This run uses the IHP SG13G2 PDK with a modified .lib file. The gates' delay, capacitance and power values were changed, so the results differ from those of the original IHP SG13G2. The other PDK files (.lef, .gds, wire RC) are unchanged.

<file path="src/rtl/pc_ras_unit.sv">
// PC sequencer with branch/jump/call/return steering and a circular
// return-address stack with sticky overflow/underflow flags.
module pc_ras_unit #(
    parameter int WIDTH     = 32,
    parameter logic [WIDTH-1:0] RESET_VEC = WIDTH'(32'h00400020),
    parameter logic [WIDTH-1:0] EXC_VEC   = WIDTH'(32'h80000180),
    parameter int RAS_DEPTH = 4,
    localparam int CW = $clog2(RAS_DEPTH + 1),
    localparam int PW = $clog2(RAS_DEPTH)
) (
    input  logic             clk,
    input  logic             reset,
    input  logic             stall,
    input  logic             exception,
    input  logic             branch_taken,
    input  logic [15:0]      branch_offset,
    input  logic             jump,
    input  logic             call,
    input  logic             ret,
    input  logic [25:0]      jump_target,
    output logic [WIDTH-1:0] pc,
    output logic [WIDTH-1:0] pc_plus4,
    output logic [CW-1:0]    ras_count,
    output logic             ras_overflow,
    output logic             ras_underflow
);

    logic [WIDTH-1:0] r_pc;
    logic [CW-1:0]    r_count;
    logic [PW-1:0]    r_top;
    logic             r_ovf;
    logic             r_unf;
    logic [WIDTH-1:0] r_stack [RAS_DEPTH];

    logic [WIDTH-1:0] w_pc4;
    logic [WIDTH-1:0] w_br_tgt;
    logic [WIDTH-1:0] w_jmp_tgt;
    logic [PW-1:0]    w_top_p1;
    logic [PW-1:0]    w_top_m1;
    logic             w_full;
    logic             w_empty;
    logic             w_active;
    logic             w_push;

    assign w_pc4     = r_pc + WIDTH'(4);
    assign w_br_tgt  = w_pc4 + {{(WIDTH-18){branch_offset[15]}}, branch_offset, 2'b00};
    assign w_jmp_tgt = {w_pc4[WIDTH-1:28], jump_target, 2'b00};

    // r_top is the next free slot; when full it also holds the oldest entry
    assign w_top_p1 = (r_top == PW'(RAS_DEPTH - 1)) ? '0 : r_top + PW'(1);
    assign w_top_m1 = (r_top == '0) ? PW'(RAS_DEPTH - 1) : r_top - PW'(1);
    assign w_full   = (r_count == CW'(RAS_DEPTH));
    assign w_empty  = (r_count == '0);

    assign w_active = !reset && !exception && !stall;
    assign w_push   = w_active && !ret && call;

    always_ff @(posedge clk) begin
        if (reset) begin
            r_pc    <= RESET_VEC;
            r_count <= '0;
            r_top   <= '0;
            r_ovf   <= 1'b0;
            r_unf   <= 1'b0;
        end else if (exception) begin
            r_pc <= EXC_VEC;
        end else if (!stall) begin
            if (ret) begin
                if (!w_empty) begin
                    r_pc    <= r_stack[w_top_m1];
                    r_top   <= w_top_m1;
                    r_count <= r_count - CW'(1);
                end else begin
                    r_pc  <= w_pc4;
                    r_unf <= 1'b1;
                end
            end else if (call) begin
                r_pc  <= w_jmp_tgt;
                r_top <= w_top_p1;
                if (w_full) r_ovf <= 1'b1;
                else        r_count <= r_count + CW'(1);
            end else if (jump) begin
                r_pc <= w_jmp_tgt;
            end else if (branch_taken) begin
                r_pc <= w_br_tgt;
            end else begin
                r_pc <= w_pc4;
            end
        end
    end

    // Stack storage carries no reset; validity is tracked by r_count only
    always_ff @(posedge clk) begin
        if (w_push) r_stack[r_top] <= w_pc4;
    end

    assign pc            = r_pc;
    assign pc_plus4      = w_pc4;
    assign ras_count     = r_count;
    assign ras_overflow  = r_ovf;
    assign ras_underflow = r_unf;

endmodule

</file>
<file path="config.mk">
export PLATFORM = ihp-sg13g2
export DESIGN_NAME = pc_ras_unit
export DESIGN_NICKNAME = d
export VERILOG_FILES = /design/src/rtl/pc_ras_unit.sv
export SDC_FILE = /design/constraint.sdc
export NUM_CORES = 1
export LEC_CHECK = 0
export ABC_AREA = 1
export BUFFER_PORTS_ARGS = -buffer_cell sg13g2_buf_2
export CAP_MARGIN = 25
export CORE_AREA = 18 18 229 232
export DETAILED_ROUTE_END_ITERATION = 10
export DIE_AREA = 0 0 247 250
export HOLD_SLACK_MARGIN = 0.12
export LIB_FILES = /design/modified/sg13g2_stdcell_typ_1p20V_25C.lib
export PLACE_DENSITY = 0.71
export SLEW_MARGIN = 20
export SYNTH_ARGS = -nofsm -noshare
export SYNTH_HDL_FRONTEND = slang
export SYNTH_SLANG_ARGS = --single-unit
export TNS_END_PERCENT = 20
</file>
<file path="constraint.sdc">
create_clock -name clk -period 3.1 [get_ports clk]
set_input_delay 0.155 -clock clk [delete_from_list [all_inputs] [get_ports clk]]
set_output_delay 0.155 -clock clk [all_outputs]
set_load 0.1 [all_outputs]
</file>
<file path="ihp-sg13g2_excerpts/config.mk">
# Some lines of ihp-sg13g2/config.mk
# A value set with ?= is a default, which the design's own settings replace.
export DONT_USE_CELLS += \
sg13g2_lgcp_1 \
sg13g2_sighold \
sg13g2_slgcp_1 \
sg13g2_dfrbp_2
export MIN_ROUTING_LAYER    ?= Metal2
export MAX_ROUTING_LAYER    ?= Metal5
</file>
<file path="ihp-sg13g2_excerpts/tech.lef">
# Some lines of ihp-sg13g2/lef/sg13g2_tech.lef
LAYER Metal2
  TYPE ROUTING ;
  DIRECTION VERTICAL ;
  PITCH 0.48 ;
  WIDTH 0.20 ;
END Metal2
LAYER Metal3
  TYPE ROUTING ;
  DIRECTION HORIZONTAL ;
  PITCH 0.42 ;
  WIDTH 0.20 ;
END Metal3
LAYER Metal4
  TYPE ROUTING ;
  DIRECTION VERTICAL ;
  PITCH 0.48 ;
  WIDTH 0.20 ;
END Metal4
LAYER Metal5
  TYPE ROUTING ;
  DIRECTION HORIZONTAL ;
  PITCH 0.42 ;
  WIDTH 0.20 ;
END Metal5
# Some lines of ihp-sg13g2/lef/sg13g2_stdcell.lef
SITE CoreSite
  CLASS CORE ;
  SIZE 0.48 BY 3.78 ;
END CoreSite
</file>
<file path="ihp-sg13g2_excerpts/setRC.tcl">
# Some lines of ihp-sg13g2/setRC.tcl
# Resistance in kohm and capacitance in pF, per um of wire. Final timing uses extracted values instead.
set_layer_rc -layer Metal2 -resistance 2.53519E-03 -capacitance 1.69121E-04
set_layer_rc -layer Metal3 -resistance 1.54329E-03 -capacitance 1.82832E-04
set_layer_rc -layer Metal4 -resistance 6.31424E-04 -capacitance 1.66454E-04
set_layer_rc -layer Metal5 -resistance 6.84051E-04 -capacitance 8.57431E-05
set_wire_rc -signal -resistance 2.07259E-03 -capacitance 1.73072E-04
set_wire_rc -clock -resistance 2.48603E-03 -capacitance 1.44812E-04
</file>
<file path="ihp-sg13g2_excerpts/modified/cells.lib">
/* modified .lib (not the original values) */
/* Excerpt of the modified library that the flow read. It holds, for a selection of cell families,
   the type with the most total area after synthesis of run 1. Some cells of the worst setup path
   after synthesis of run 1 are included. Delay tables are given for some arcs of that path, cut to
   the rows and columns near its slews and loads. Further tables are examples, with their first few
   index points only. Other cells, attributes and tables are omitted. */
/* /design/modified/sg13g2_stdcell_typ_1p20V_25C.lib (modified) */
library (sg13g2_stdcell_typ_1p20V_25C) {
  delay_model : table_lookup;
  capacitive_load_unit (1,pf);
  leakage_power_unit : "1pW";
  time_unit : "1ns";
  voltage_unit : "1V";
  input_threshold_pct_fall : 50;
  input_threshold_pct_rise : 50;
  nom_voltage : 1.2;
  output_threshold_pct_fall : 50;
  output_threshold_pct_rise : 50;
  slew_lower_threshold_pct_fall : 20;
  slew_lower_threshold_pct_rise : 20;
  slew_upper_threshold_pct_fall : 80;
  slew_upper_threshold_pct_rise : 80;
  power_lut_template (POWER_7x7ds1) {
    variable_1 : input_transition_time;
    variable_2 : total_output_net_capacitance;
  }
  lu_table_template (TIMING_DELAY_7x7ds1) {
    variable_1 : input_net_transition;
    variable_2 : total_output_net_capacitance;
  }
  power_lut_template (passive_POWER_7x1ds1) {
    variable_1 : input_transition_time;
  }
  cell (sg13g2_a21oi_1) {
    area : 9.072;
    pin (Y) {
      direction : "output";
      function : "!((A1*A2)+B1)";
      timing () {
        related_pin : "A1";
        timing_sense : negative_unate;
        timing_type : combinational;
        cell_fall (TIMING_DELAY_7x7ds1) {
          index_1 ("0.0186, 0.0966");
          index_2 ("0.001, 0.0234");
          values ( \
            "0.0292205, 0.099365", \
            "0.0507881, 0.130452" \
          );
        }
      }
    }
    pin (A1) {
      direction : "input";
      capacitance : 0.00340573;
    }
    pin (A2) {
      direction : "input";
      capacitance : 0.00344592;
    }
    pin (B1) {
      direction : "input";
      capacitance : 0.00325247;
    }
  }
  cell (sg13g2_a22oi_1) {
    area : 10.8486;
    cell_leakage_power : 201.354;
    pin (Y) {
      direction : "output";
      function : "!((A1*A2)+(B1*B2))";
    }
    pin (A1) {
      direction : "input";
      capacitance : 0.00350708;
    }
    pin (A2) {
      direction : "input";
      capacitance : 0.00349813;
    }
    pin (B1) {
      direction : "input";
      capacitance : 0.00343279;
    }
    pin (B2) {
      direction : "input";
      capacitance : 0.00340739;
    }
  }
  cell (sg13g2_and2_1) {
    area : 9.072;
    cell_leakage_power : 265.587;
    pin (X) {
      direction : "output";
      function : "(A*B)";
    }
    pin (A) {
      direction : "input";
      capacitance : 0.0030765;
    }
    pin (B) {
      direction : "input";
      capacitance : 0.00306871;
    }
  }
  cell (sg13g2_and4_1) {
    area : 14.5152;
    pin (X) {
      direction : "output";
      function : "(A*B*C*D)";
      timing () {
        related_pin : "B";
        timing_sense : positive_unate;
        timing_type : combinational;
        cell_rise (TIMING_DELAY_7x7ds1) {
          index_1 ("0.0186, 0.0966, 0.174");
          index_2 ("0.001, 0.0234");
          values ( \
            "0.0816531, 0.13491", \
            "0.100509, 0.153949", \
            "0.115558, 0.169933" \
          );
        }
      }
    }
    pin (A) {
      direction : "input";
      capacitance : 0.00286742;
    }
    pin (B) {
      direction : "input";
      capacitance : 0.00301991;
    }
    pin (C) {
      direction : "input";
      capacitance : 0.00301434;
    }
    pin (D) {
      direction : "input";
      capacitance : 0.00302397;
    }
  }
  cell (sg13g2_buf_1) {
    area : 7.2576;
    cell_leakage_power : 266.967;
    pin (X) {
      direction : "output";
      function : "A";
    }
    pin (A) {
      direction : "input";
      capacitance : 0.00262553;
    }
  }
  cell (sg13g2_buf_8) {
    area : 23.5872;
    pin (X) {
      direction : "output";
      function : "A";
      timing () {
        related_pin : "A";
        timing_sense : positive_unate;
        timing_type : combinational;
        cell_rise (TIMING_DELAY_7x7ds1) {
          index_1 ("0.0186, 0.0966, 0.174, 0.3294, 0.6408, 1.263");
          index_2 ("0.001, 0.1872");
          values ( \
            "0.0318461, 0.0733653", \
            "0.0533967, 0.0955861", \
            "0.0674173, 0.110726", \
            "0.0876911, 0.133544", \
            "0.115644, 0.166943", \
            "0.15362, 0.214968" \
          );
        }
      }
    }
    pin (A) {
      direction : "input";
      capacitance : 0.0099363;
    }
  }
  cell (sg13g2_dfrbpq_1) {
    area : 48.9888;
    cell_leakage_power : 587.093;
    pin (Q) {
      direction : "output";
      function : "IQ";
      timing () {
        related_pin : "CLK";
        timing_sense : non_unate;
        timing_type : rising_edge;
        cell_rise (TIMING_DELAY_7x7ds1) {
          index_1 ("0.0186, 0.0966");
          index_2 ("0.108, 0.18, 0.3");
          values ( \
            "0.355902, 0.51126, 0.770071", \
            "0.385528, 0.540985, 0.800303" \
          );
        }
      }
    }
    pin (CLK) {
      direction : "input";
      capacitance : 0.00304665;
      internal_power () {
        rise_power (passive_POWER_7x1ds1) {
          index_1 ("0.0186, 0.0966, 0.174");
          values ( \
            "0.00972118, 0.00938124, 0.00940447" \
          );
        }
      }
    }
    pin (D) {
      direction : "input";
      capacitance : 0.00156158;
    }
    pin (RESET_B) {
      direction : "input";
      capacitance : 0.00559533;
    }
    ff (IQ,IQN) {
      clear : "RESET_B'";
      clocked_on : "CLK";
      next_state : "D";
    }
  }
  cell (sg13g2_inv_1) {
    area : 5.4432;
    cell_leakage_power : 70.5636;
    pin (Y) {
      direction : "output";
      function : "!(A)";
      timing () {
        related_pin : "A";
        timing_sense : negative_unate;
        timing_type : combinational;
        cell_rise (TIMING_DELAY_7x7ds1) {
          index_1 ("0.0186, 0.0966, 0.174");
          index_2 ("0.001, 0.0234");
          values ( \
            "0.0146009, 0.0602768", \
            "0.0282817, 0.0904391", \
            "0.0351161, 0.114331" \
          );
        }
      }
    }
    pin (A) {
      direction : "input";
      capacitance : 0.00321154;
    }
  }
  cell (sg13g2_nand2_1) {
    area : 7.2576;
    cell_leakage_power : 146.242;
    pin (Y) {
      direction : "output";
      function : "!(A*B)";
      timing () {
        related_pin : "A";
        timing_sense : negative_unate;
        timing_type : combinational;
        cell_fall (TIMING_DELAY_7x7ds1) {
          index_1 ("0.174, 0.3294, 0.6408");
          index_2 ("0.001, 0.0234, 0.039");
          values ( \
            "0.0598532, 0.18309, 0.245873", \
            "0.0758339, 0.234011, 0.307664", \
            "0.0984966, 0.30915, 0.403125" \
          );
        }
      }
      internal_power () {
        related_pin : "B";
        rise_power (POWER_7x7ds1) {
          index_1 ("0.0186, 0.0966");
          index_2 ("0.001, 0.0234");
          values ( \
            "0.00118925, 0.0012792", \
            "0.00109625, 0.00119621" \
          );
        }
      }
    }
    pin (A) {
      direction : "input";
      capacitance : 0.00401144;
    }
    pin (B) {
      direction : "input";
      capacitance : 0.00413959;
    }
  }
  cell (sg13g2_nor2_1) {
    area : 7.2576;
    cell_leakage_power : 151.75;
    pin (Y) {
      direction : "output";
      function : "!(A+B)";
    }
    pin (A) {
      direction : "input";
      capacitance : 0.00343597;
    }
    pin (B) {
      direction : "input";
      capacitance : 0.00329854;
    }
  }
  cell (sg13g2_nor3_1) {
    area : 9.072;
    pin (Y) {
      direction : "output";
      function : "!(A+B+C)";
      timing () {
        related_pin : "B";
        timing_sense : negative_unate;
        timing_type : combinational;
        cell_rise (TIMING_DELAY_7x7ds1) {
          index_1 ("0.0966, 0.174");
          index_2 ("0.001, 0.0234");
          values ( \
            "0.0858698, 0.266016", \
            "0.100056, 0.289368" \
          );
        }
      }
    }
    pin (A) {
      direction : "input";
      capacitance : 0.00340241;
    }
    pin (B) {
      direction : "input";
      capacitance : 0.00341515;
    }
    pin (C) {
      direction : "input";
      capacitance : 0.0032756;
    }
  }
  cell (sg13g2_o21ai_1) {
    area : 9.072;
    cell_leakage_power : 170.964;
    pin (Y) {
      direction : "output";
      function : "!((A1+A2)*B1)";
      timing () {
        related_pin : "A1";
        timing_sense : negative_unate;
        timing_type : combinational;
        cell_fall (TIMING_DELAY_7x7ds1) {
          index_1 ("0.0186, 0.0966, 0.174");
          index_2 ("0.001, 0.0234");
          values ( \
            "0.0259519, 0.079175", \
            "0.0409988, 0.0988708", \
            "0.0503362, 0.115527" \
          );
        }
      }
      internal_power () {
        related_pin : "B1";
        rise_power (POWER_7x7ds1) {
          index_1 ("0.0186, 0.0966, 0.174");
          index_2 ("0.001, 0.0234");
          values ( \
            "0.00105295, 0.00137225", \
            "0.00095759, 0.0012255", \
            "0.00104978, 0.00113556" \
          );
        }
      }
    }
    pin (A1) {
      direction : "input";
      capacitance : 0.00320297;
    }
    pin (A2) {
      direction : "input";
      capacitance : 0.00317357;
    }
    pin (B1) {
      direction : "input";
      capacitance : 0.00304915;
    }
  }
  cell (sg13g2_or2_1) {
    area : 9.072;
    cell_leakage_power : 153.959;
    pin (X) {
      direction : "output";
      function : "(A+B)";
      timing () {
        related_pin : "A";
        timing_sense : positive_unate;
        timing_type : combinational;
        cell_rise (TIMING_DELAY_7x7ds1) {
          index_1 ("0.0186, 0.0966, 0.174");
          index_2 ("0.001, 0.0234, 0.039");
          values ( \
            "0.043966, 0.095426, 0.129304", \
            "0.0729537, 0.124822, 0.158741", \
            "0.0916477, 0.144194, 0.178081" \
          );
        }
      }
    }
    pin (A) {
      direction : "input";
      capacitance : 0.00259219;
    }
    pin (B) {
      direction : "input";
      capacitance : 0.00241198;
    }
  }
  cell (sg13g2_tiehi) {
    area : 7.2576;
    cell_leakage_power : 70.8406;
    pin (L_HI) {
      direction : "output";
      function : "1";
    }
  }
  cell (sg13g2_xnor2_1) {
    area : 14.5152;
    cell_leakage_power : 218.139;
    pin (Y) {
      direction : "output";
      function : "!(A^B)";
      timing () {
        related_pin : "B";
        timing_sense : non_unate;
        timing_type : combinational;
        cell_rise (TIMING_DELAY_7x7ds1) {
          index_1 ("0.0186, 0.0966, 0.174, 0.3294, 0.6408, 1.263, 2.5074");
          index_2 ("0.001, 0.0234, 0.039, 0.0648, 0.108, 0.18, 0.3");
          values ( \
            "0.0334694, 0.127949, 0.191865, 0.297388, 0.473856, 0.767773, 1.25751", \
            "0.0535618, 0.153518, 0.217641, 0.323247, 0.50006, 0.793965, 1.28451", \
            "0.0661628, 0.177853, 0.242663, 0.348281, 0.524963, 0.819546, 1.30864", \
            "0.0832177, 0.220454, 0.291246, 0.399836, 0.576773, 0.870574, 1.36051", \
            "0.106381, 0.285752, 0.372255, 0.49528, 0.681165, 0.97735, 1.46675", \
            "0.135849, 0.375228, 0.486763, 0.641311, 0.859022, 1.17954, 1.67569", \
            "0.173092, 0.49184, 0.643188, 0.846079, 1.1258, 1.51238, 2.06794" \
          );
        }
      }
    }
    pin (A) {
      direction : "input";
      capacitance : 0.00618397;
    }
    pin (B) {
      direction : "input";
      capacitance : 0.00559714;
    }
  }
}
</file>
The following results are with the modified .lib, not the original.
Use of the excerpt's cells after synthesis of run 1
- cells by type (cell ; number ; area of all instances (µm²)):
    dfrbpq_1 ; 167 ; 8181.1
    o21ai_1 ; 249 ; 2258.9
    nand2_1 ; 247 ; 1792.6
    xnor2_1 ; 56 ; 812.9
    a22oi_1 ; 68 ; 737.7
    inv_1 ; 120 ; 653.2
    buf_1 ; 73 ; 529.8
    a21oi_1 ; 51 ; 462.7
    nor2_1 ; 38 ; 275.8
    and2_1 ; 27 ; 244.9
    buf_8 ; 2 ; 47.2
    nor3_1 ; 5 ; 45.4
    and4_1 ; 2 ; 29.0
    or2_1 ; 1 ; 9.1
    tiehi ; 1 ; 7.3
    other types (15) ; 127 ; 1473.3
    total ; 1234 ; 17560.8

Slew, load and delay along the worst setup path after synthesis of run 1
No wires, ideal clock.
- path kind: reg-to-reg
- clock arrival at the launching flip-flop: 0.0000 ns
- arcs (cell ; pins ; edges ; input transition (ns) ; fanout ; load capacitance (pF) ; arc delay (ns)):
    dfrbpq_1 ; CLK->Q ; rise->rise ; 0.0000 ; 2 ; 0.1101 ; 0.3534
    buf_8 ; A->X ; rise->rise ; 0.3516 ; 8 ; 0.0291 ; 0.0967
    and3_2 ; A->X ; rise->rise ; 0.0244 ; 4 ; 0.0142 ; 0.0897
    and4_1 ; B->X ; rise->rise ; 0.0404 ; 3 ; 0.0118 ; 0.1126
    and3_2 ; A->X ; rise->rise ; 0.0510 ; 3 ; 0.0096 ; 0.0915
    and3_2 ; A->X ; rise->rise ; 0.0346 ; 3 ; 0.0118 ; 0.0896
    and3_2 ; A->X ; rise->rise ; 0.0374 ; 3 ; 0.0120 ; 0.0908
    and3_1 ; A->X ; rise->rise ; 0.0376 ; 1 ; 0.0031 ; 0.0670
    buf_2 ; A->X ; rise->rise ; 0.0258 ; 4 ; 0.0152 ; 0.0463
    and3_2 ; A->X ; rise->rise ; 0.0244 ; 3 ; 0.0119 ; 0.0869
    and3_2 ; A->X ; rise->rise ; 0.0376 ; 3 ; 0.0118 ; 0.0905
    and3_2 ; A->X ; rise->rise ; 0.0376 ; 1 ; 0.0101 ; 0.0884
    buf_8 ; A->X ; rise->rise ; 0.0353 ; 6 ; 0.0216 ; 0.0411
    and3_2 ; A->X ; rise->rise ; 0.0143 ; 3 ; 0.0124 ; 0.0845
    xnor2_1 ; B->Y ; rise->rise ; 0.0367 ; 6 ; 0.1196 ; 0.5273
    xnor2_1 ; B->Y ; rise->rise ; 0.7055 ; 5 ; 0.0216 ; 0.2805
    nand2_1 ; A->Y ; rise->fall ; 0.2338 ; 1 ; 0.0030 ; 0.0782
    o21ai_1 ; A2->Y ; fall->rise ; 0.0592 ; 2 ; 0.0067 ; 0.0643
    o21ai_1 ; A1->Y ; rise->fall ; 0.0597 ; 2 ; 0.0055 ; 0.0451
    o21ai_1 ; A2->Y ; fall->rise ; 0.0381 ; 3 ; 0.0125 ; 0.0827
    a21oi_1 ; A1->Y ; rise->fall ; 0.0890 ; 2 ; 0.0065 ; 0.0682
    nor3_1 ; B->Y ; fall->rise ; 0.1056 ; 1 ; 0.0034 ; 0.1065
    o21ai_1 ; A2->Y ; rise->fall ; 0.0875 ; 1 ; 0.0034 ; 0.0399
    a21oi_1 ; A1->Y ; fall->rise ; 0.0243 ; 1 ; 0.0016 ; 0.0385
- arrival time: 2.7603 ns
- required time: 3.0065 ns
- path slack: 0.2462 ns

The following results are with the modified .lib, not the original.
==> impl_metrics.py, run 1 <==
metrics = {
    "synth": {
        "yosysSeqAreaShare": 0.466,
        "ys_seq_elements": 167,
        "yosysUniqueCellTypes": 30,
        "synth.avg_cell_area_um2": 14.2,
        "syn-instance-count": 1234,
        "post-synth-top-area-cell": "dfrbpq_1",
        "synthTopCellsByArea": "dfrbpq_1, o21ai_1, nand2_1, xnor2_1, a22oi_1",
        "yosysTopAreaCellShare": 0.466,
        "yosys_warnings": 1,
        "synth.cell_area_um2": 17600,
    },
    "floorplanning": {
        "start_util": 0.394,
        "tap_cells": 0,
        "fp.dieW_um": 247,
        "fp.coreArea_um2": 44600,
        "die-height_um": 250,
        "die_area_um2": 61800,
        "num_rows": 56,
        "ioPinCount": 119,
    },
    "grt": {
        "grt-ovfl-total": 0,
        "antenna_found_initial": 0,
        "grt_pass1_wl_um": 67400,
        "grt_pass1_vias": 9494,
        "grt_max_degree": 17,
        "track_usage": 0.0943,
    },
    "worst_setup_path": {
        "crit_family": "compound AO/OA/AOI/OAI gates",
        "crit_required_ns": 3.22,
        "worst_setup_path_start_kind": "flop",
        "max_stage_delay_ns": 0.19,
        "crit_buf_inv": 0,
        "path_max_fanout": 7,
        "arrival_ns": 2.52,
        "r2r_end": "pc[30]",
        "end_kind": "flop",
        "crit_path_end": "pc[30]",
        "path_class": "flop to flop",
        "r2r_cells": 25,
        "cp_slowest_cell": "xnor2_1",
        "worstSetupStartpoint": "pc[2]",
        "path_depth": 25,
        "r2r-start": "pc[2]",
        "crit_top_cell": "o21ai_1",
        "rrSetupSlack_ns": 0.70,
    },
    "placed_design": {
        "routabilityCongestion": 0.549,
        "placedCellCount": 1539,
        "port_buffers": 118,
        "place_hpwl_um": 34200,
    },
    "timing": {
        "period_share": 0.774,
        "maxSlewViolCount": 0,
        "rsz0062_at_grt": "no",
        "drv_fanout": 1,
        "fmax_mhz": 417,
        "slew_headroom": 0.818,
        "fin_tns_setup_ns": 0,
        "setup_viol": 0,
        "worst_pin_slew_ns": 0.456,
        "finalCriticalPeriod_ns": 2.40,
        "hold_viol": 0,
        "fin_skew_ns": 0.00658,
    },
    "clock_tree": {
        "clockBufferDepth": 3,
        "clk_pin_slew_ns": 0.02,
        "cts_sinks": 167,
        "cts-htree-levels": 5,
        "clk_latency_ns": 0.21,
        "cts_tree": "done",
        "cts_buffers": 49,
        "cts_resized": 0,
        "cts-root-buf": "buf_8",
    },
    "layout": {
        "drive_gt1_frac": 0.115,
        "final_nets": 1643,
        "final_common_cell": "o21ai_1",
        "stdcell_count": 1598,
        "syn2layout_area_growth_pct": 22.7,
        "antennaDiodeCount": 0,
        "n_fill_cell": 2668,
        "mostFrequentLayoutCells": "o21ai_1, nand2_1, dfrbpq_1, tiehi, inv_1",
    },
    "power": {
        "p_per_area_nw_per_um2": 246,
        "leakage_nw": 2000,
        "total_power_mw": 5.30,
        "peakVddDrop_uv": 5030,
    },
    "worst_hold_path": {
        "hold_class": "primary input to flop",
    },
    "routing": {
        "antenna_left": 0,
        "dr_wl_metal4_um": 2750,
        "vias": 9737,
        "route.metal3.wl_um": 19000,
        "drt_first_pass_iters": 5,
        "vias_per_cell": 6.09,
        "wl_metal2_um": 22400,
        "wl_per_cell_um": 27.6,
        "drc": 0,
        "drt-initial-drc-count": 857,
        "finalWirelength_um": 44200,
        "dr.max_layer_used": "Metal5",
    },
    "job": {
        "cap_viol_max_count": 0,
    },
    "outcome": {
        "outcome": "finished with violations",
        "violations": "max-fanout violations",
    },
}
[state kept, by name (all words and copies together) (netlist names)]
name / flops
r_stack: 128
pc: 32
ras_count: 3
ras_overflow: 1
ras_underflow: 1
r_top: 2
[final cells by class]
cell class,instances,area [µm²],area share
inverters,122,668,0.0310
repair buffers,218,1820,0.0846
tie cells,167,1210,0.0562
flip-flops and latches,167,8180,0.380
clock buffers,49,1500,0.0698
multi-input cells,868,8120,0.377
clock inverters,7,38.1,0.00177
[cells by family after synthesis]
| logic type | synth area share |
|---|---|
| other cells | 0.000413 |
| xor+xnor | 0.0554 |
| flops | 0.466 |
| simple gates | 0.177 |
| compound gates | 0.230 |
| buf+inv | 0.0714 |
[power breakdown]
part	internal, mW	switching, mW	total [mW]
clock	1.23	0.815	2.04
combinational	0.103	0.437	0.541
sequential	2.68	0.0416	2.72
total	4.01	1.29	5.30
[stage by stage]
stage	cell area, µm²	setup WS [ns]	util	hold slack [ns]
2_1_floorplan	18800	0.246	-	0.205
3_3_place_gp	20000	0.850	0.447	0.211
3_5_place_dp	20000	0.810	0.447	0.214
4_1_cts	21500	0.739	0.483	0.123
5_1_grt	21500	0.540	0.483	0.130
6_report	21500	0.702	0.483	0.145
[metal layers]
metal | GRT usage | vias up
Metal1 | - | 4826
Metal2 | 0.242 | 4489
Metal3 | 0.143 | 418
Metal4 | 0.00393 | 4
Metal5 | 0 | -
[how the worst min path moves through the flow]
| stage | startpoint | endpoint | slack (ns) | cells after the start |
|---|---|---|---|---|
| finish | jump_target[8] | pc[10] | 0.15 | 4 |
| global route | jump_target[8] | pc[10] | 0.13 | 4 |
| floorplan | r_stack[0][10] | r_stack[0][10] | 0.20 | 2 |
| global placement | r_stack[1][1] | r_stack[1][1] | 0.21 | 2 |
| detailed placement | r_stack[0][30] | r_stack[0][30] | 0.21 | 2 |
| CTS | jump_target[8] | pc[10] | 0.12 | 4 |
[tightest hold or removal path: stages]
cell and delay [ns]:
buf_2 0.03, nand2_1 0.03, a21o_1 0.07, a21oi_1 0.03
[cells in the mapped netlist]
master    instances
a21o_1           24
a21oi_1          51
a21oi_2           1
a221oi_1         18
a22oi_1          68
and2_1           27
and3_1            4
and3_2            9
and4_1            2
buf_1            73
buf_2             1
buf_8             2
dfrbpq_1        167
inv_1           120
inv_2             2
nand2_1         247
nand2_2           1
nand2b_1         19
nand3_1          21
nand3b_1          2
nand4_1           7
nor2_1           38
nor2_2            3
nor2b_1           4
nor3_1            5
o21ai_1         249
or2_1             1
tiehi             1
xnor2_1          56
xor2_1           11
[repair_timing]
action,CTS,global route
endpoints found under the hold margin,8,0
hold buffers,3,0
setup buffers,0,0
(Power assumes the default switching activity.)
==> inputs of run 2 (changes only) <==
==> constraint.sdc (replaced) <==
create_clock -name clk -period 2.3 [get_ports clk]
set_input_delay 0.115 -clock clk [delete_from_list [all_inputs] [get_ports clk]]
set_output_delay 0.115 -clock clk [all_outputs]
set_load 0.1 [all_outputs]
The following results are with the modified .lib, not the original.
==> impl_metrics.py, run 2 (synthesis results as in run 1) <==
metrics = {
    "routing": {
        "dr_wl_metal4_um": 2400,
        "antenna_left": 0,
        "drt_first_pass_iters": 5,
        "route.metal3.wl_um": 18800,
        "dr.max_layer_used": "Metal5",
        "drt-initial-drc-count": 793,
        "vias_per_cell": 5.95,
        "vias": 9807,
        "drc": 0,
        "wl_per_cell_um": 26.6,
        "finalWirelength_um": 43800,
        "wl_metal2_um": 22500,
    },
    "timing": {
        "worst_pin_slew_ns": 0.489,
        "drv_fanout": 1,
        "period_share": 0.985,
        "finalCriticalPeriod_ns": 2.27,
        "setup_viol": 0,
        "maxSlewViolCount": 0,
        "fin_tns_setup_ns": 0,
        "hold_viol": 0,
        "hold_slack_ns": 0.140,
        "worst_slack_ns": 0.0347,
        "rsz0062_at_grt": "yes",
        "slew_headroom": 0.805,
        "fmax_mhz": 441,
        "fin_skew_ns": 0.0142,
    },
    "placed_design": {
        "placed_cell_area_um2": 20100,
        "place_ws_ns": 0.0971,
        "place_hpwl_um": 34100,
        "port_buffers": 118,
        "routabilityCongestion": 0.536,
    },
    "grt": {
        "antenna_found_initial": 0,
        "grt_pass1_wl_um": 67400,
        "track_usage": 0.0938,
        "grt-ovfl-total": 0,
        "grt_max_degree": 17,
        "grt_pass1_vias": 9812,
    },
    "power": {
        "leakage_nw": 1980,
        "p_per_area_nw_per_um2": 324,
        "total_power_mw": 7.17,
        "peakVddDrop_uv": 13600,
    },
    "worst_setup_path": {
        "end_kind": "primary output",
        "crit_required_ns": 2.18,
        "rrSetupSlack_ns": 0.06,
        "path_max_fanout": 7,
        "worst_setup_path_start_kind": "flop",
        "path_class": "flop to primary output",
        "arrival_ns": 2.15,
    },
    "floorplanning": {
        "die_area_um2": 61800,
        "fp.coreArea_um2": 44600,
        "tap_cells": 0,
        "ioPinCount": 119,
        "num_rows": 56,
        "fp.dieW_um": 247,
        "die-height_um": 250,
        "start_util": 0.394,
    },
    "job": {
        "cap_viol_max_count": 0,
    },
    "layout": {
        "final_common_cell": "o21ai_1",
        "design_area_um2": 22100,
        "seq_area_um2": 8190,
        "mostFrequentLayoutCells": "o21ai_1, nand2_1, tiehi, dfrbpq_1, buf_2",
        "final_nets": 1691,
        "antennaDiodeCount": 0,
        "drive_gt1_frac": 0.122,
        "top_register": "r_stack",
        "syn2layout_area_growth_pct": 25.8,
        "largest_reg_flops": 128,
        "n_fill_cell": 2647,
        "multi_input_area_um2": 8130,
    },
    "clock_tree": {
        "clk_pin_slew_ns": 0.02,
        "cts-root-buf": "buf_8",
        "cts_buffers": 49,
        "clk_latency_ns": 0.22,
        "cts_tree": "done",
        "clockBufferDepth": 3,
        "cts-htree-levels": 5,
        "cts_sinks": 167,
    },
    "worst_hold_path": {
        "hold_class": "primary input to flop",
    },
    "outcome": {
        "outcome": "finished with violations",
        "violations": "max-fanout violations",
    },
}
run 2: repair_timing:
action / 4_1_cts / 5_1_grt
hold buffers: 18 / 1
endpoints found under the setup margin: 0 / 11
resized for setup: 0 / 4
endpoints found under the hold margin: 24 / 1
setup buffers: 0 / 16
run 2: routing by layer:
layer | vias up | GRT usage
Metal5 | - | 0
Metal4 | 5 | 0.00250
Metal2 | 4509 | 0.238
Metal1 | 4941 | -
Metal3 | 352 | 0.146
run 2: area by class of cell:
class	count	area share
clock buffer	51	0.0687
clock inverter	7	0.00172
sequential	167	0.371
inverter	122	0.0304
tie	167	0.0549
timing repair buffer	266	0.106
multi-input combinational	868	0.368
run 2: critical path: stages (launching register included):
cell      delay, ns
dfrbpq_2       0.16
and3_2         0.12
and4_1         0.13
and3_2         0.10
and3_2         0.10
and3_2         0.10
and3_1         0.11
and3_2         0.11
and3_2         0.11
and3_2         0.12
and3_2         0.10
and2_1         0.07
and2_1         0.07
and2_1         0.06
and2_1         0.07
xnor2_1        0.19
inv_1          0.11
buf_2          0.12
run 2: worst paths after layout:
check | start | endpoint | cells past startpoint
setup / recovery | pc[3] | pc_plus4[30] | 17
hold / removal | jump_target[12] | pc[14] | 5
setup reg to reg | pc[3] | pc[31] | 22
hold reg to reg | r_stack[2][12] | r_stack[2][12] | 2
run 2: power by group:
part / internal [mW] / switching, mW
Sequential: 3.61 / 0.0559
Clock: 1.66 / 1.09
Combinational: 0.158 / 0.593
Total: 5.43 / 1.74
run 2: stage by stage:
stage,std cells,utilization
2_1_floorplan,1400,-
3_3_place_gp,1555,0.451
3_5_place_dp,1555,0.451
4_1_cts,1631,0.492
5_1_grt,1648,0.495
6_report,1648,0.495
==> inputs of run 3 (changes only) <==
--- a/config.mk
+++ b/config.mk
@@ -5,15 +5,14 @@
 export SDC_FILE = /design/constraint.sdc
 export NUM_CORES = 1
 export LEC_CHECK = 0
-export ABC_AREA = 1
 export BUFFER_PORTS_ARGS = -buffer_cell sg13g2_buf_2
 export CAP_MARGIN = 25
-export CORE_AREA = 18 18 229 232
+export CORE_AREA = 18 18 241 244
 export DETAILED_ROUTE_END_ITERATION = 10
-export DIE_AREA = 0 0 247 250
+export DIE_AREA = 0 0 259 262
 export HOLD_SLACK_MARGIN = 0.12
 export LIB_FILES = /design/modified/sg13g2_stdcell_typ_1p20V_25C.lib
-export PLACE_DENSITY = 0.71
+export PLACE_DENSITY = 0.7
 export SLEW_MARGIN = 20
 export SYNTH_ARGS = -nofsm -noshare
 export SYNTH_HDL_FRONTEND = slang
The following results are with the modified .lib, not the original.
==> impl_metrics.py, run 3 <==
metrics = {
    "outcome": {
        "outcome": "finished with violations",
        "violations": "max-fanout violations",
    },
    "worst_setup_path": {
        "worst_setup_path_start_kind": "flop",
        "end_kind": "flop",
        "r2r_cells": 16,
        "r2r_end": "pc[14]",
        "path_max_fanout": 8,
        "path_class": "flop to flop",
        "rrSetupSlack_ns": 0.15,
        "arrival_ns": 2.27,
        "r2r-start": "pc[4]",
        "crit_required_ns": 2.42,
    },
    "timing": {
        "drv_fanout": 1,
        "hold_viol": 0,
        "maxSlewViolCount": 0,
        "finalCriticalPeriod_ns": 2.15,
        "fmax_mhz": 465,
        "period_share": 0.936,
        "setup_viol": 0,
        "fin_skew_ns": 0.00695,
        "worst_pin_slew_ns": 0.534,
        "slew_headroom": 0.787,
        "fin_tns_setup_ns": 0,
        "hold_slack_ns": 0.147,
        "rsz0062_at_grt": "yes",
    },
    "placed_design": {
        "port_buffers": 118,
        "placedCellCount": 1601,
        "routabilityCongestion": 0.510,
        "place_hpwl_um": 36600,
    },
    "routing": {
        "finalWirelength_um": 45900,
        "vias": 10408,
        "drc": 0,
        "drt-initial-drc-count": 592,
        "wl_per_cell_um": 27.4,
        "drt_first_pass_iters": 5,
        "vias_per_cell": 6.20,
        "antenna_left": 0,
    },
    "synth": {
        "yosysTopAreaCellShare": 0.416,
        "synth.cell_area_um2": 19700,
        "yosysSeqAreaShare": 0.416,
        "post-synth-top-area-cell": "dfrbpq_1",
        "ys_seq_elements": 167,
        "syn-instance-count": 1304,
        "yosysMostFrequentCell": "nand2_1",
        "yosysUniqueCellTypes": 40,
        "ys.flop_type": "dfrbpq_1",
        "ys_top_cells_by_count": "nand2_1, o21ai_1, dfrbpq_1",
        "yosys_warnings": 1,
        "synthTopCellsByArea": "dfrbpq_1, o21ai_1, nand2_1, mux4_1, nor2_1",
        "synth.avg_cell_area_um2": 15.1,
    },
    "layout": {
        "largest_reg_flops": 128,
        "mostFrequentLayoutCells": "nand2_1, o21ai_1, tiehi, dfrbpq_1, buf_1",
        "top_register": "r_stack",
        "drive_gt1_frac": 0.115,
        "stdcell_count": 1678,
        "utilization": 0.478,
        "antennaDiodeCount": 0,
        "multi_input_area_um2": 10100,
        "n_fill_cell": 2966,
        "syn2layout_area_growth_pct": 20.5,
        "final_nets": 1723,
        "seq_area_um2": 8180,
        "final_common_cell": "nand2_1",
    },
    "power": {
        "leakage_nw": 2250,
        "peakVddDrop_uv": 3950,
        "total_power_mw": 7.47,
        "p_per_area_nw_per_um2": 315,
    },
    "job": {
        "cap_viol_max_count": 0,
    },
    "grt": {
        "antenna_found_initial": 0,
        "track_usage": 0.0877,
        "grt_max_degree": 17,
        "grt_pass1_wl_um": 70500,
        "grt_pass1_vias": 10221,
        "grt-ovfl-total": 0,
    },
    "floorplanning": {
        "fp.coreArea_um2": 49700,
        "ioPinCount": 119,
        "tap_cells": 0,
        "die_area_um2": 67900,
        "die-height_um": 262,
        "start_util": 0.396,
        "num_rows": 59,
        "fp.dieW_um": 259,
    },
    "clock_tree": {
        "clk_pin_slew_ns": 0.02,
        "clockBufferDepth": 3,
        "cts-root-buf": "buf_8",
        "cts_buffers": 49,
        "cts-htree-levels": 5,
        "cts_tree": "done",
        "clk_latency_ns": 0.21,
        "cts_sinks": 167,
    },
    "worst_hold_path": {
        "min_path_cells": 4,
        "hold_end": "pc[15]",
        "min-delay-start": "jump",
        "hold_class": "primary input to flop",
    },
}
[run 3: what timing repair did]
item / 4_1_cts / 5_1_grt
setup buffers: 1 / 6
pin swaps: 2 / 8
resized for setup: 0 / 2
endpoints found under the setup margin: 1 / 10
hold buffers: 14 / 0
endpoints found under the hold margin: 15 / 0
[run 3: worst max-delay path by stage]
stage | slack (ns) | to | from
floorplan | 0.02 | pc[22] | pc[2]
detailed placement | -0.03 | pc[22] | pc[4]
finish | 0.15 | pc[14] | pc[4]
CTS | 0.05 | pc[14] | pc[7]
global route | -0.03 | pc[14] | pc[5]
global placement | 0.03 | pc[22] | pc[4]
[run 3: cells by family (layout without fill, tap and decap cells)]
group           count (synthesis)  after routing  share of synthesized area
simple gates                  501            501                      0.217
flops                         167            167                      0.416
xor+xnor                       70             70                     0.0516
other cells                     1            167                   0.000369
compound gates                336            336                      0.168
mux                            48             48                     0.0767
buf+inv                       181            389                     0.0711
[run 3: area by class of cell]
| type | instances | area share |
|---|---|---|
| Multi-Input combinational cell | 955 | 0.426 |
| Sequential cell | 167 | 0.345 |
| Timing Repair Buffer | 276 | 0.0993 |
| Clock buffer | 49 | 0.0634 |
| Tie cell | 167 | 0.0511 |
| Inverter | 57 | 0.0135 |
| Clock inverter | 7 | 0.00161 |
[run 3: routing by layer]
metal / global-route usage / vias up / wire length [µm]
Metal4: 0.000250 / 8 / 2040
Metal5: 0 / - / 47
Metal2: 0.214 / 4822 / 23200
Metal3: 0.142 / 332 / 20600
Metal1: - / 5246 / -
[run 3: critical path, cell delays in order (launching register included)]
cell	delay [ns]
dfrbpq_2	0.17
nor4_1	0.18
nor4_2	0.07
buf_2	0.06
a221oi_1	0.15
or4_1	0.11
a21oi_2	0.04
a221oi_1	0.14
nand3_1	0.20
and3_1	0.11
a221oi_1	0.16
mux2_1	0.15
nand2_1	0.07
xnor2_1	0.08
nand2_1	0.06
a221oi_1	0.11
dlygate4sd3_1	0.22
[run 3: report_power, final]
part           total, mW  internal, mW  switching, mW
Combinational      0.949         0.246          0.703
Sequential          3.80          3.70         0.0933
Clock               2.72          1.65           1.07
[run 3: metrics by stage]
stage	cell area [µm²]	worst slack, ns
CTS	23700	0.0498
global route	23700	-0.0250
floorplan	20900	0.0162
finish	23700	0.148
detailed placement	21900	-0.0319
global placement	21900	0.0320
